<file path="src/rtl/mem_rr_arbiter_if.sv">
// Requester and memory-side bundle for mem_rr_arbiter.
// The client/memory side uses the master modport and the arbiter uses the slave modport.
interface mem_rr_arbiter_if #(
    parameter int WIDTH = 16,
    parameter int SIZE  = 64,
    parameter int LSIZE = $clog2(SIZE),
    parameter int NREQ  = 4
);
    logic [NREQ-1:0]             req_valid;
    logic [NREQ-1:0]             req_we;
    logic [NREQ-1:0]             req_lock;
    logic [NREQ-1:0][LSIZE-1:0]  req_addr;
    logic [NREQ-1:0][WIDTH-1:0]  req_wdata;
    logic [NREQ-1:0]             req_ready;
    logic [NREQ-1:0]             rsp_valid;
    logic [WIDTH-1:0]            rsp_rdata;
    logic                        mem_wr_en;
    logic [LSIZE-1:0]            mem_wr_addr;
    logic [WIDTH-1:0]            mem_data_in;
    logic [LSIZE-1:0]            mem_rd_addr;
    logic [WIDTH-1:0]            mem_data_out;

    modport master (
        output req_valid, req_we, req_lock, req_addr, req_wdata, mem_data_out,
        input  req_ready, rsp_valid, rsp_rdata,
        input  mem_wr_en, mem_wr_addr, mem_data_in, mem_rd_addr
    );

    modport slave (
        input  req_valid, req_we, req_lock, req_addr, req_wdata, mem_data_out,
        output req_ready, rsp_valid, rsp_rdata,
        output mem_wr_en, mem_wr_addr, mem_data_in, mem_rd_addr
    );
endinterface

</file>
<file path="src/rtl/mem_rr_arbiter.sv">
// Round-robin arbiter giving NREQ requesters one memory access per cycle,
// with bounded lock bursts and a registered 1-cycle read response.
module mem_rr_arbiter #(
    parameter int WIDTH     = 16,
    parameter int SIZE      = 64,
    parameter int LSIZE     = $clog2(SIZE),
    parameter int NREQ      = 4,
    parameter int MAX_BURST = 4
) (
    input  logic             clk,
    input  logic             rst_n,
    mem_rr_arbiter_if.slave  io_bus
);
    localparam int PW = (NREQ > 1) ? $clog2(NREQ) : 1;
    localparam int CW = $clog2(MAX_BURST + 1);

    typedef enum logic [0:0] {
        ST_ARB    = 1'b0,
        ST_LOCKED = 1'b1
    } state_t;

    function automatic logic [PW-1:0] next_idx(input logic [PW-1:0] idx);
        if (idx == PW'(NREQ - 1)) begin
            next_idx = {PW{1'b0}};
        end else begin
            next_idx = idx + PW'(1);
        end
    endfunction

    state_t            r_state;
    logic [PW-1:0]     r_ptr;
    logic [CW-1:0]     r_burst_cnt;
    logic [NREQ-1:0]   r_rsp_valid;
    logic [WIDTH-1:0]  r_rsp_rdata;

    logic [PW-1:0]     w_winner;
    logic              w_found;
    logic              w_sel_we;
    logic              w_sel_lock;
    logic [LSIZE-1:0]  w_sel_addr;
    logic [WIDTH-1:0]  w_sel_wdata;
    logic              w_burst_more;
    state_t            w_rot_state;
    logic [PW-1:0]     w_rot_ptr;
    logic [CW-1:0]     w_rot_cnt;

    // First valid requester scanning upward from the pointer, modulo NREQ.
    always_comb begin
        logic [PW-1:0] idx;
        idx      = r_ptr;
        w_found  = 1'b0;
        w_winner = r_ptr;
        for (int k = 0; k < NREQ; k++) begin
            if (!w_found && io_bus.req_valid[idx]) begin
                w_found  = 1'b1;
                w_winner = idx;
            end else begin
                w_found  = w_found;
            end
            idx = next_idx(idx);
        end
    end

    assign w_sel_we     = w_found & io_bus.req_we[w_winner];
    assign w_sel_lock   = w_found & io_bus.req_lock[w_winner];
    assign w_sel_addr   = io_bus.req_addr[w_winner];
    assign w_sel_wdata  = io_bus.req_wdata[w_winner];
    assign w_burst_more = (int'(r_burst_cnt) + 32'sd1) < MAX_BURST;

    // Grant and memory port drive, combinational in the grant cycle.
    always_comb begin
        io_bus.req_ready   = {NREQ{1'b0}};
        io_bus.mem_wr_en   = 1'b0;
        io_bus.mem_wr_addr = {LSIZE{1'b0}};
        io_bus.mem_data_in = {WIDTH{1'b0}};
        io_bus.mem_rd_addr = {LSIZE{1'b0}};
        if (w_found) begin
            io_bus.req_ready[w_winner] = 1'b1;
            if (w_sel_we) begin
                io_bus.mem_wr_en   = 1'b1;
                io_bus.mem_wr_addr = w_sel_addr;
                io_bus.mem_data_in = w_sel_wdata;
            end else begin
                io_bus.mem_rd_addr = w_sel_addr;
            end
        end else begin
            io_bus.req_ready = {NREQ{1'b0}};
        end
    end

    // Plain rotation outcome; also used when a lock owner goes absent, in which
    // case the cycle behaves as ARB with the pointer already past the owner.
    always_comb begin
        w_rot_state = ST_ARB;
        w_rot_cnt   = {CW{1'b0}};
        w_rot_ptr   = (r_state == ST_LOCKED) ? next_idx(r_ptr) : r_ptr;
        if (w_found) begin
            if (w_sel_lock && (MAX_BURST > 1)) begin
                w_rot_state = ST_LOCKED;
                w_rot_ptr   = w_winner;
                w_rot_cnt   = CW'(1);
            end else begin
                w_rot_ptr   = next_idx(w_winner);
            end
        end else begin
            w_rot_cnt   = {CW{1'b0}};
        end
    end

    // Arbitration FSM: pointer, lock ownership and burst length.
    always_ff @(posedge clk or negedge rst_n) begin
        if (!rst_n) begin
            r_state     <= ST_ARB;
            r_ptr       <= {PW{1'b0}};
            r_burst_cnt <= {CW{1'b0}};
        end else begin
            case (r_state)
                ST_ARB: begin
                    r_state     <= w_rot_state;
                    r_ptr       <= w_rot_ptr;
                    r_burst_cnt <= w_rot_cnt;
                end
                ST_LOCKED: begin
                    if (io_bus.req_valid[r_ptr]) begin
                        if (w_sel_lock && w_burst_more) begin
                            r_burst_cnt <= r_burst_cnt + CW'(1);
                        end else begin
                            r_state     <= ST_ARB;
                            r_ptr       <= next_idx(r_ptr);
                            r_burst_cnt <= {CW{1'b0}};
                        end
                    end else begin
                        r_state     <= w_rot_state;
                        r_ptr       <= w_rot_ptr;
                        r_burst_cnt <= w_rot_cnt;
                    end
                end
                default: begin
                    r_state     <= ST_ARB;
                    r_ptr       <= {PW{1'b0}};
                    r_burst_cnt <= {CW{1'b0}};
                end
            endcase
        end
    end

    // Read response: one-cycle strobe, data held until the next read.
    always_ff @(posedge clk or negedge rst_n) begin
        if (!rst_n) begin
            r_rsp_valid <= {NREQ{1'b0}};
            r_rsp_rdata <= {WIDTH{1'b0}};
        end else if (w_found && !w_sel_we) begin
            r_rsp_valid <= NREQ'(1) << w_winner;
            r_rsp_rdata <= io_bus.mem_data_out;
        end else begin
            r_rsp_valid <= {NREQ{1'b0}};
        end
    end

    assign io_bus.rsp_valid = r_rsp_valid;
    assign io_bus.rsp_rdata = r_rsp_rdata;
endmodule
</file>
<file path="src/flat_wrapper.sv">
// flat-port wrapper written by rule: the top's interface ports become plain ports
module mem_rr_arbiter_flat 
#(
    parameter int WIDTH     = 16,
    parameter int SIZE      = 64,
    parameter int LSIZE     = $clog2(SIZE),
    parameter int NREQ      = 4,
    parameter int MAX_BURST = 4
)
  (clk, rst_n, io_bus_req_valid, io_bus_req_we, io_bus_req_lock, io_bus_req_addr, io_bus_req_wdata, io_bus_mem_data_out, io_bus_req_ready, io_bus_rsp_valid, io_bus_rsp_rdata, io_bus_mem_wr_en, io_bus_mem_wr_addr, io_bus_mem_data_in, io_bus_mem_rd_addr);
  mem_rr_arbiter_if #(.WIDTH(WIDTH), .SIZE(SIZE), .LSIZE(LSIZE), .NREQ(NREQ)) io_bus_i ();
  input  logic clk;
  input  logic rst_n;
  input wire logic [$bits(io_bus_i.req_valid)-1:0] io_bus_req_valid;
  input wire logic [$bits(io_bus_i.req_we)-1:0] io_bus_req_we;
  input wire logic [$bits(io_bus_i.req_lock)-1:0] io_bus_req_lock;
  input wire logic [$bits(io_bus_i.req_addr)-1:0] io_bus_req_addr;
  input wire logic [$bits(io_bus_i.req_wdata)-1:0] io_bus_req_wdata;
  input wire logic [$bits(io_bus_i.mem_data_out)-1:0] io_bus_mem_data_out;
  output wire logic [$bits(io_bus_i.req_ready)-1:0] io_bus_req_ready;
  output wire logic [$bits(io_bus_i.rsp_valid)-1:0] io_bus_rsp_valid;
  output wire logic [$bits(io_bus_i.rsp_rdata)-1:0] io_bus_rsp_rdata;
  output wire logic [$bits(io_bus_i.mem_wr_en)-1:0] io_bus_mem_wr_en;
  output wire logic [$bits(io_bus_i.mem_wr_addr)-1:0] io_bus_mem_wr_addr;
  output wire logic [$bits(io_bus_i.mem_data_in)-1:0] io_bus_mem_data_in;
  output wire logic [$bits(io_bus_i.mem_rd_addr)-1:0] io_bus_mem_rd_addr;
  assign io_bus_i.req_valid = io_bus_req_valid;
  assign io_bus_i.req_we = io_bus_req_we;
  assign io_bus_i.req_lock = io_bus_req_lock;
  assign io_bus_i.req_addr = io_bus_req_addr;
  assign io_bus_i.req_wdata = io_bus_req_wdata;
  assign io_bus_i.mem_data_out = io_bus_mem_data_out;
  assign io_bus_req_ready = io_bus_i.req_ready;
  assign io_bus_rsp_valid = io_bus_i.rsp_valid;
  assign io_bus_rsp_rdata = io_bus_i.rsp_rdata;
  assign io_bus_mem_wr_en = io_bus_i.mem_wr_en;
  assign io_bus_mem_wr_addr = io_bus_i.mem_wr_addr;
  assign io_bus_mem_data_in = io_bus_i.mem_data_in;
  assign io_bus_mem_rd_addr = io_bus_i.mem_rd_addr;
  mem_rr_arbiter #(.WIDTH(WIDTH), .SIZE(SIZE), .LSIZE(LSIZE), .NREQ(NREQ), .MAX_BURST(MAX_BURST)) u_core (.clk(clk), .rst_n(rst_n), .io_bus(io_bus_i));
endmodule
</file>
<file path="config.mk">
export PLATFORM = asap7
export DESIGN_NAME = mem_rr_arbiter_flat
export DESIGN_NICKNAME = d
export VERILOG_FILES = /design/src/rtl/mem_rr_arbiter_if.sv /design/src/rtl/mem_rr_arbiter.sv /design/src/flat_wrapper.sv
export SDC_FILE = /design/constraint.sdc
export NUM_CORES = 1
export LEC_CHECK = 0
export BUFFER_PORTS_ARGS = -buffer_cell BUFx2_ASAP7_75t_R
export CAP_MARGIN = 20
export CORE_MARGIN = 1.2
export CORE_UTILIZATION = 46
export CORNER = TC
export DETAILED_ROUTE_END_ITERATION = 7
export PLACE_DENSITY_LB_ADDON = 0.1
export SYNTH_ARGS = -nofsm -noshare
export SYNTH_HDL_FRONTEND = slang
export SYNTH_SLANG_ARGS = --single-unit
</file>
<file path="constraint.sdc">
# times in ps, capacitances in fF
create_clock -name clk -period 570 [get_ports clk]
set_clock_uncertainty 20 [all_clocks]
set_input_delay 142.5 -clock clk [delete_from_list [all_inputs] [get_ports clk]]
set_output_delay 142.5 -clock clk [all_outputs]
set_load 5 [all_outputs]
</file>
==> metrics.yaml, run 1 <==
die:
  pin_count: 171
  die-area_sq_um: 127.6
  core_region_area_sq_um: 76.52
  fp.dieH_um: 11.30
  fp.dieW_um: 11.30
  start_util_pct: 47.60
  rows: 32
min_path:
  hold_class: "flop to flop"
  whs_path_depth: 1
  min_from: "u_core.r_burst_cnt[1]"
  holdPathEnd: "u_core.r_burst_cnt[1]"
critical_path:
  crit_path_start_kind: "input port"
  crit-reg2reg-launch: "u_core.r_ptr[0]"
  path_common_cell: "OA211x2"
  cpMaxStageDelayCell: "BUFx4"
  path_class: "input port to output port"
  critPathRequiredTime_ps: 408
  path_cells: "BUFx3, NAND2x1, OA211x2, OAI21x1, BUFx4, AND2x2, OR3x1, OA211x2, BUFx2"
  cp_max_fo: 7
  critPathBufInv: 3
  max_stage_delay_ps: 43
  r2r_slack_ps: 163
  r2r_end: "u_core.r_ptr[1]"
  end_kind: "output port"
  rr_worst_depth: 8
  crit_family: "compound AO/OA/AOI/OAI gates"
  worstPathArrival_ps: 403
  cp.depth: 9
sta:
  max_clock_freq_ghz: 1.767
  setup_viol: 0
  fin_crit_ps: 565.8
  fin_crit_sh_pct: 99.27
  rsz0062_at_grt: "yes"
  worst_slew_pin_slew_ps: 111.0
  slew_viol_final: 0
  max-slew-margin-rel_pct: 65.31
  hold_viol: 0
global_routing:
  m4_usage_pct: 3.340
  grt_pass1_vias: 3472
  grt_usage_pct: 9.800
  grt.busiest_layer: "M2"
  grt-ovfl-total: 0
  grt_use_m3_pct: 18.24
  grt_max_degree: 45
  grt_pass1_wl_um: 1621
  grt.m2_usage_pct: 19.76
logic_synthesis:
  syn_inst: 323
  syn_area_per_cell_sq_um: 0.1128
  synth-seq-cells: 25
  syn_area_sq_um: 36.42
  yosysSeqAreaShare_pct: 26.02
  yosysUniqueCellTypes: 32
  yosysWarnings: 1
drt:
  drt-vias-per-instance: 6.240
  vias: 3638
  wire_per_inst_um: 1.868
  drt-pass1-iter-count: 4
  drcViolationCount: 0
  ant_nets: 0
  wl_um: 1089
  dr.first_iter.drc_count: 76
placed_design:
  portBuffers: 170
  dp_cells: 573
  dpl.hpwl_um: 870.7
  gp_congestion: 0.5881
clock_tree:
  cts_buffers: 3
  cts_hold_buf: 0
  cts_root_buf: "BUFx2"
  clk_pin_slew_worst_paths_ps: 43
  clock_latency_ps: 51
  clk_path_buf_depth: 2
  htreeDepth: 1
  cts.sinks: 25
  tritoncts: "done"
power:
  p_switching_uw: 330.4
  clkPwrFrac_pct: 3.3
  power.share.combinational_pct: 82.6
  seqPwrFrac_pct: 14.1
  power.density_mw_per_mm2: 13310
  p_sw_share_pct: 46.82
  p_leak_uw: 0.04378
  power.internal_uw: 375.2
  ir_drop_mv: 3.089
layout:
  drive_gt1_share_pct: 67.63
  fillers: 495
  finalNetCount: 638
  instances_no_fill: 583
  syn_to_final_growth_pct: 45.60
  utilization_pct: 69.30
  num_antenna_cells: 0
run:
  maxCapViolCount: 0
outcome:
  status: "finished, final reports clean"
[registers in the layout, summed over array words and instances (netlist names)]
register                 cells
u_core.io_bus.rsp_rdata     16
u_core.io_bus.rsp_valid      4
u_core.r_burst_cnt           2
u_core.r_ptr                 2
u_core.r_state               1
[layout by cell type (no fill, tap or decap), types with 2 or more instances in the layout]
master       count
BUFx4f           6
BUFx2          158
AO21x1          36
BUFx4            2
DFFASRHQNx1     25
BUFx3           21
AND2x2          96
TIEHIx1         25
AO32x1           2
OR4x1            3
AOI21x1          5
OA21x2          12
AO211x2          2
INVx1           29
AND3x1           8
NAND2x1          4
AND3x4           2
OA211x2         23
OR3x1           20
AO21x2          11
NOR2x1           3
AND2x4           3
AO22x1           2
BUFx6f           5
OR2x2            4
[worst max path at each step]
stage          slack (ps)           startpoint                      to
5_1_grt                -5  io_bus_req_valid[0]   io_bus_mem_data_in[0]
3_5_place_dp           -9  io_bus_req_valid[2]  io_bus_mem_data_in[12]
2_1_floorplan          36  io_bus_req_valid[0]   io_bus_mem_data_in[0]
6_report                4  io_bus_req_valid[0]   io_bus_mem_data_in[0]
3_3_place_gp           -3  io_bus_req_valid[2]   io_bus_mem_data_in[0]
4_1_cts              0.05  io_bus_req_valid[0]   io_bus_mem_wr_addr[2]
[per-stage QoR]
step	setup WS, ps	instance area [sq um]	hold WS, ps	setup TNS [ps]	total power, uW
detailed placement	-8.777	51.42	41.61	-136.1	658.3
finish	4.180	53.03	39.49	0	705.7
CTS	0.05437	52.02	39.60	0	686.2
global placement	-2.665	51.42	40.68	-35.94	654.0
global route	-4.914	53.03	42.00	-22.90	732.3
floorplan	36.38	37.47	39.03	0	548.2
[power by group through the flow]
stage / clock, uW / combinational (uW) / sequential [uW]
CTS: 23.3 / 563 / 99.6
detailed placement: 0 / 555 / 104
global placement: 0 / 551 / 103
global route: 24.9 / 607 / 101
floorplan: 0 / 449 / 98.9
finish: 23.1 / 583 / 99.5
[routing by layer]
metal,wire [um],up-vias,part of all wire (%)
M1,-,1456,-
M2,353,1809,32
M3,476,264,44
M4,124,109,11
M5,135,0,12
M6,0,0,0
M7,0,-,0
[cells in the mapped netlist]
master	instances	share of area, %
AO211x2	2	1.3
AOI21x1	5	1.6
OR3x2	1	0.28
AND3x1	8	1.9
OAI22x1	1	0.40
OR3x1	20	4.8
XNOR2x2	1	0.44
NAND2x1	4	0.96
OAI21x1	1	0.32
DFFASRHQNx1	25	26
AO221x1	1	0.40
AND3x2	1	0.28
BUFx3	1	0.24
AO22x1	2	0.72
AO32x1	2	0.64
NOR3x1	1	0.44
AND4x1	1	0.28
AND2x4	3	1.2
OA31x2	1	0.60
BUFx6f	3	1.2
INVx1	30	3.6
BUFx2	19	3.8
AOI22x1	1	0.40
OA21x2	12	3.4
AO21x1	36	8.6
NOR2x1	3	0.72
AND2x2	96	23
OR4x1	3	0.84
OA211x2	23	7.4
OR2x2	4	0.96
TIEHIx1	1	0.12
AO21x2	11	3.1
[final cells by class]
type	count	area (sq um)	share of cell area, %
clock inverter	1	0.08748	0.1650
multi-input combinational	245	23.98	45.23
clock buffer	3	0.2187	0.4124
tie	25	1.094	2.062
tap	64	1.866	3.519
sequential	25	9.477	17.87
inverter	30	1.327	2.502
timing repair buffer	190	14.97	28.24
[logic make-up after synthesis]
kind of cell,after synthesis,synth area share (%)
AOI/OAI and AO/OA,98,28.82
xor gates and xnor gates,1,0.4404
buffers and inverters,53,8.847
DFF,25,26.02
other,1,0.1201
and+or+nand+nor,145,35.75
[what timing repair did]
item | 4_1_cts | 5_1_grt
pin swaps | 1 | 1
setup buffers | 1 | 1
resized for setup | 1 | 27
endpoints found under the setup margin | 20 | 28
cloned | 1 | 3
Power figures use the tool's default switching activity.
==> run 2, diff against run 1 <==
--- a/config.mk
+++ b/config.mk
@@ -10,6 +10,6 @@
 export CORE_MARGIN = 1.2
-export CORE_UTILIZATION = 46
+export CORE_UTILIZATION = 45
 export CORNER = TC
 export DETAILED_ROUTE_END_ITERATION = 7
-export PLACE_DENSITY_LB_ADDON = 0.1
+export PLACE_DENSITY = 0.78
 export SYNTH_ARGS = -nofsm -noshare
==> constraint.sdc (replaced) <==
# times in ps, capacitances in fF
create_clock -name clk -period 570 [get_ports clk]
set_clock_uncertainty 20 [all_clocks]
set_input_delay 57 -clock clk [delete_from_list [all_inputs] [get_ports clk]]
set_output_delay 57 -clock clk [all_outputs]
set_load 5 [all_outputs]
==> run 2 against run 1 <==
Net effect: global-route usage fell by 0.13 points; cell count fell by 0.86%; first-iteration DRC count rose by 25%; worst hold slack got worse by 36 ps; design area fell by 2.8%; non-clock buffer count fell by 4; via count fell by 2.5%; critical endpoint is now io_bus_mem_wr_addr[2]; largest cell class unchanged.
==> metrics.yaml, run 2 (same netlist as run 1, synthesis figures left out) <==
sta:
  fin_crit_ps: 537.3  # -28.54 ps
  setup_viol: 0  # unchanged
  worst_slew_pin_slew_ps: 163.3  # +52.26 ps
  slew_viol_final: 0  # unchanged
  fin_ws_ps: 32.72  # +28.54 ps
  rsz0062_at_grt: "no"
  fin_crit_sh_pct: 94.26  # -5.0 points
  hold_ws_ps: 3.285  # -36.20 ps
  max_clock_freq_ghz: 1.861  # +5.3%
  tns_ps: 0  # unchanged
  hold_viol: 0  # unchanged
  max-slew-margin-rel_pct: 48.98  # -16 points
clock_tree:
  tritoncts: "done"
  post_cts_resized: 0  # -1
  cts_root_buf: "BUFx2"
  clk_pin_slew_worst_paths_ps: 43  # about the same
  cts_buffers: 3  # unchanged
  clock_latency_ps: 51  # about the same
  htreeDepth: 1  # unchanged
  clk_path_buf_depth: 2  # unchanged
  cts.sinks: 25  # unchanged
power:
  power.share.combinational_pct: 80.6  # -2.0 points
  p_switching_uw: 321.4  # -2.7%
  power.density_mw_per_mm2: 13010  # -2.2%
  seqPwrFrac_pct: 15.2  # +1.1 points
  p_leak_uw: 0.04093  # -6.5%
  ir_drop_mv: 3.174  # +2.8%
  clkPwrFrac_pct: 4.2  # +0.9 points
  power.internal_uw: 349.2  # -6.9%
  p_sw_share_pct: 47.92  # +1.1 points
drt:
  drt-vias-per-instance: 6.138  # -1.6%
  dr.first_iter.drc_count: 95  # +25%
  wire_per_inst_um: 1.811  # -3.0%
  drt-pass1-iter-count: 3  # -1
  ant_nets: 0  # unchanged
  wl_um: 1047  # -3.9%
  drcViolationCount: 0  # unchanged
  vias: 3548  # -2.5%
critical_path:
  cp_max_fo: 50  # +43
  r2r_slack_ps: 166  # +3 ps
  critPathRequiredTime_ps: 493  # +86 ps
  crit_path_start_kind: "flop"
  cp.depth: 8  # -1
  crit-reg2reg-launch: "u_core.r_ptr[0]"
  cpMaxStageDelayCell: "DFFASRHQNx1"
  worstPathArrival_ps: 460  # +57 ps
  rr_worst_depth: 7  # -1
  critPathBufInv: 1  # -2
  crit_family: "compound AO/OA/AOI/OAI gates"
  endpoint: "io_bus_mem_wr_addr[2]"
  end_kind: "output port"
  path_cells: "NAND2x1, OA211x2, OA21x2, AND2x2, OA21x2, AO21x1, AND2x2, BUFx2"
  path_class: "flop to output port"
  max_stage_delay_ps: 103  # +60 ps
  critical_path.startpoint: "u_core.r_ptr[0]"
  r2r_end: "u_core.io_bus.rsp_rdata[10]"
outcome:
  status: "finished, final reports clean"
layout:
  instances_no_fill: 578  # -0.86%
  largest_reg_flops: 16  # unchanged
  syn_to_final_growth_pct: 41.47
  finalNetCount: 633  # -0.78%
  utilization_pct: 66.93  # -2.4 points
  num_antenna_cells: 0  # unchanged
  layout.cells.most_common: "BUFx2"
  fillers: 476  # -3.8%
  final_cell_mix: "BUFx2, AND2x2, AO21x1"
  drive_gt1_share_pct: 67.12  # -0.51 points
min_path:
  whs_path_depth: 2  # +1
  hold_class: "input port to flop"
placed_design:
  dpl.hpwl_um: 848  # -2.6%
  dp_cells: 562  # -1.9%
  pre_cts_ws_ps: 99.62  # +108.4 ps
  portBuffers: 170  # unchanged
  gp_congestion: 0.5787  # -1.6%
die:
  fp.dieW_um: 11.40  # +0.87%
  rows: 32  # unchanged
  die-area_sq_um: 129.9  # +1.7%
  core_region_area_sq_um: 76.98  # +0.61%
  fp.dieH_um: 11.40  # +0.87%
  start_util_pct: 47.31  # -0.29 points
  pin_count: 171  # unchanged
global_routing:
  grt-ovfl-total: 0  # unchanged
  grt_pass1_wl_um: 1617  # -0.25%
  grt_pass1_vias: 3459  # -0.37%
  grt_usage_pct: 9.670  # -0.13 points
  grt_max_degree: 51  # +13%
run:
  maxCapViolCount: 0  # unchanged
## run 2: changes by cell type in the layout (fill, tap and decap cells not counted), moves of 2 or more
| cell | change |
|---|---|
| BUFx2 | +27 |
| BUFx3 | -18 |
| BUFx4f | -6 |
| BUFx6f | -4 |
| AND3x4 | -2 |
| BUFx4 | -2 |
## run 2: worst reg2reg max path: stages, from the launching register on
cell,delay [ps]
DFFASRHQNx1,102
NAND2x1,27
OA211x2,51
OAI21x1,43
AO211x2,44
AO21x2,47
OR2x2,33
OA21x2,21
## run 2: what timing repair did
| action | CTS | global route |
|---|---|---|
| hold buffers | 5 | 7 |
| hold endpoints to repair | 29 | 7 |
| setup buffers | 0 | 0 |
## run 2: final cells by class
cell class / count / area (sq um) / area share [%]
clock buffers: 4 / 0.4228 / 0.8206
tie cells: 25 / 1.094 / 2.122
inverters: 30 / 1.312 / 2.547
well taps: 64 / 1.866 / 3.622
repair buffers: 186 / 13.68 / 26.54
flip-flops and latches: 25 / 9.477 / 18.39
multi-input cells: 244 / 23.68 / 45.95
## run 2: worst min path at each step
stage                      startpoint                          to  slack, ps
2_1_floorplan                   rst_n  u_core.io_bus.rsp_rdata[0]         16
3_3_place_gp    u_core.r_burst_cnt[1]       u_core.r_burst_cnt[1]         42
3_5_place_dp    u_core.r_burst_cnt[1]       u_core.r_burst_cnt[1]         42
4_1_cts        io_bus_mem_data_out[5]  u_core.io_bus.rsp_rdata[5]        0.1
5_1_grt        io_bus_mem_data_out[9]  u_core.io_bus.rsp_rdata[9]        0.5
6_report       io_bus_mem_data_out[9]  u_core.io_bus.rsp_rdata[9]          3
## run 2: per-layer routing
| metal | track usage, % | vias up | share of wire [%] | routed length, um |
|---|---|---|---|---|
| M6 | 0 | 0 | 0 | 0 |
| M2 | 19.15 | 1724 | 32 | 336 |
| M3 | 17.27 | 275 | 43 | 449 |
| M4 | 4.698 | 105 | 13 | 141 |
| M7 | 0 | - | 0 | 0 |
| M1 | - | 1444 | - | - |
| M5 | 6.805 | 0 | 11 | 119 |
## run 2: stage by stage
step,total power [uW],instance area (sq um)
6_report,670.6,51.53
5_1_grt,697.7,51.53
4_1_cts,672.9,51.02
3_5_place_dp,644.0,50.23
3_3_place_gp,640.8,50.23
2_1_floorplan,548.2,37.47
## run 2: power by group through the flow
stage | clock, uW | combinational [uW] | sequential, uW
4_1_cts | 28.5 | 543 | 102
3_3_place_gp | 0 | 538 | 103
2_1_floorplan | 0 | 449 | 98.9
3_5_place_dp | 0 | 540 | 104
6_report | 28.4 | 540 | 102
5_1_grt | 30.2 | 564 | 104
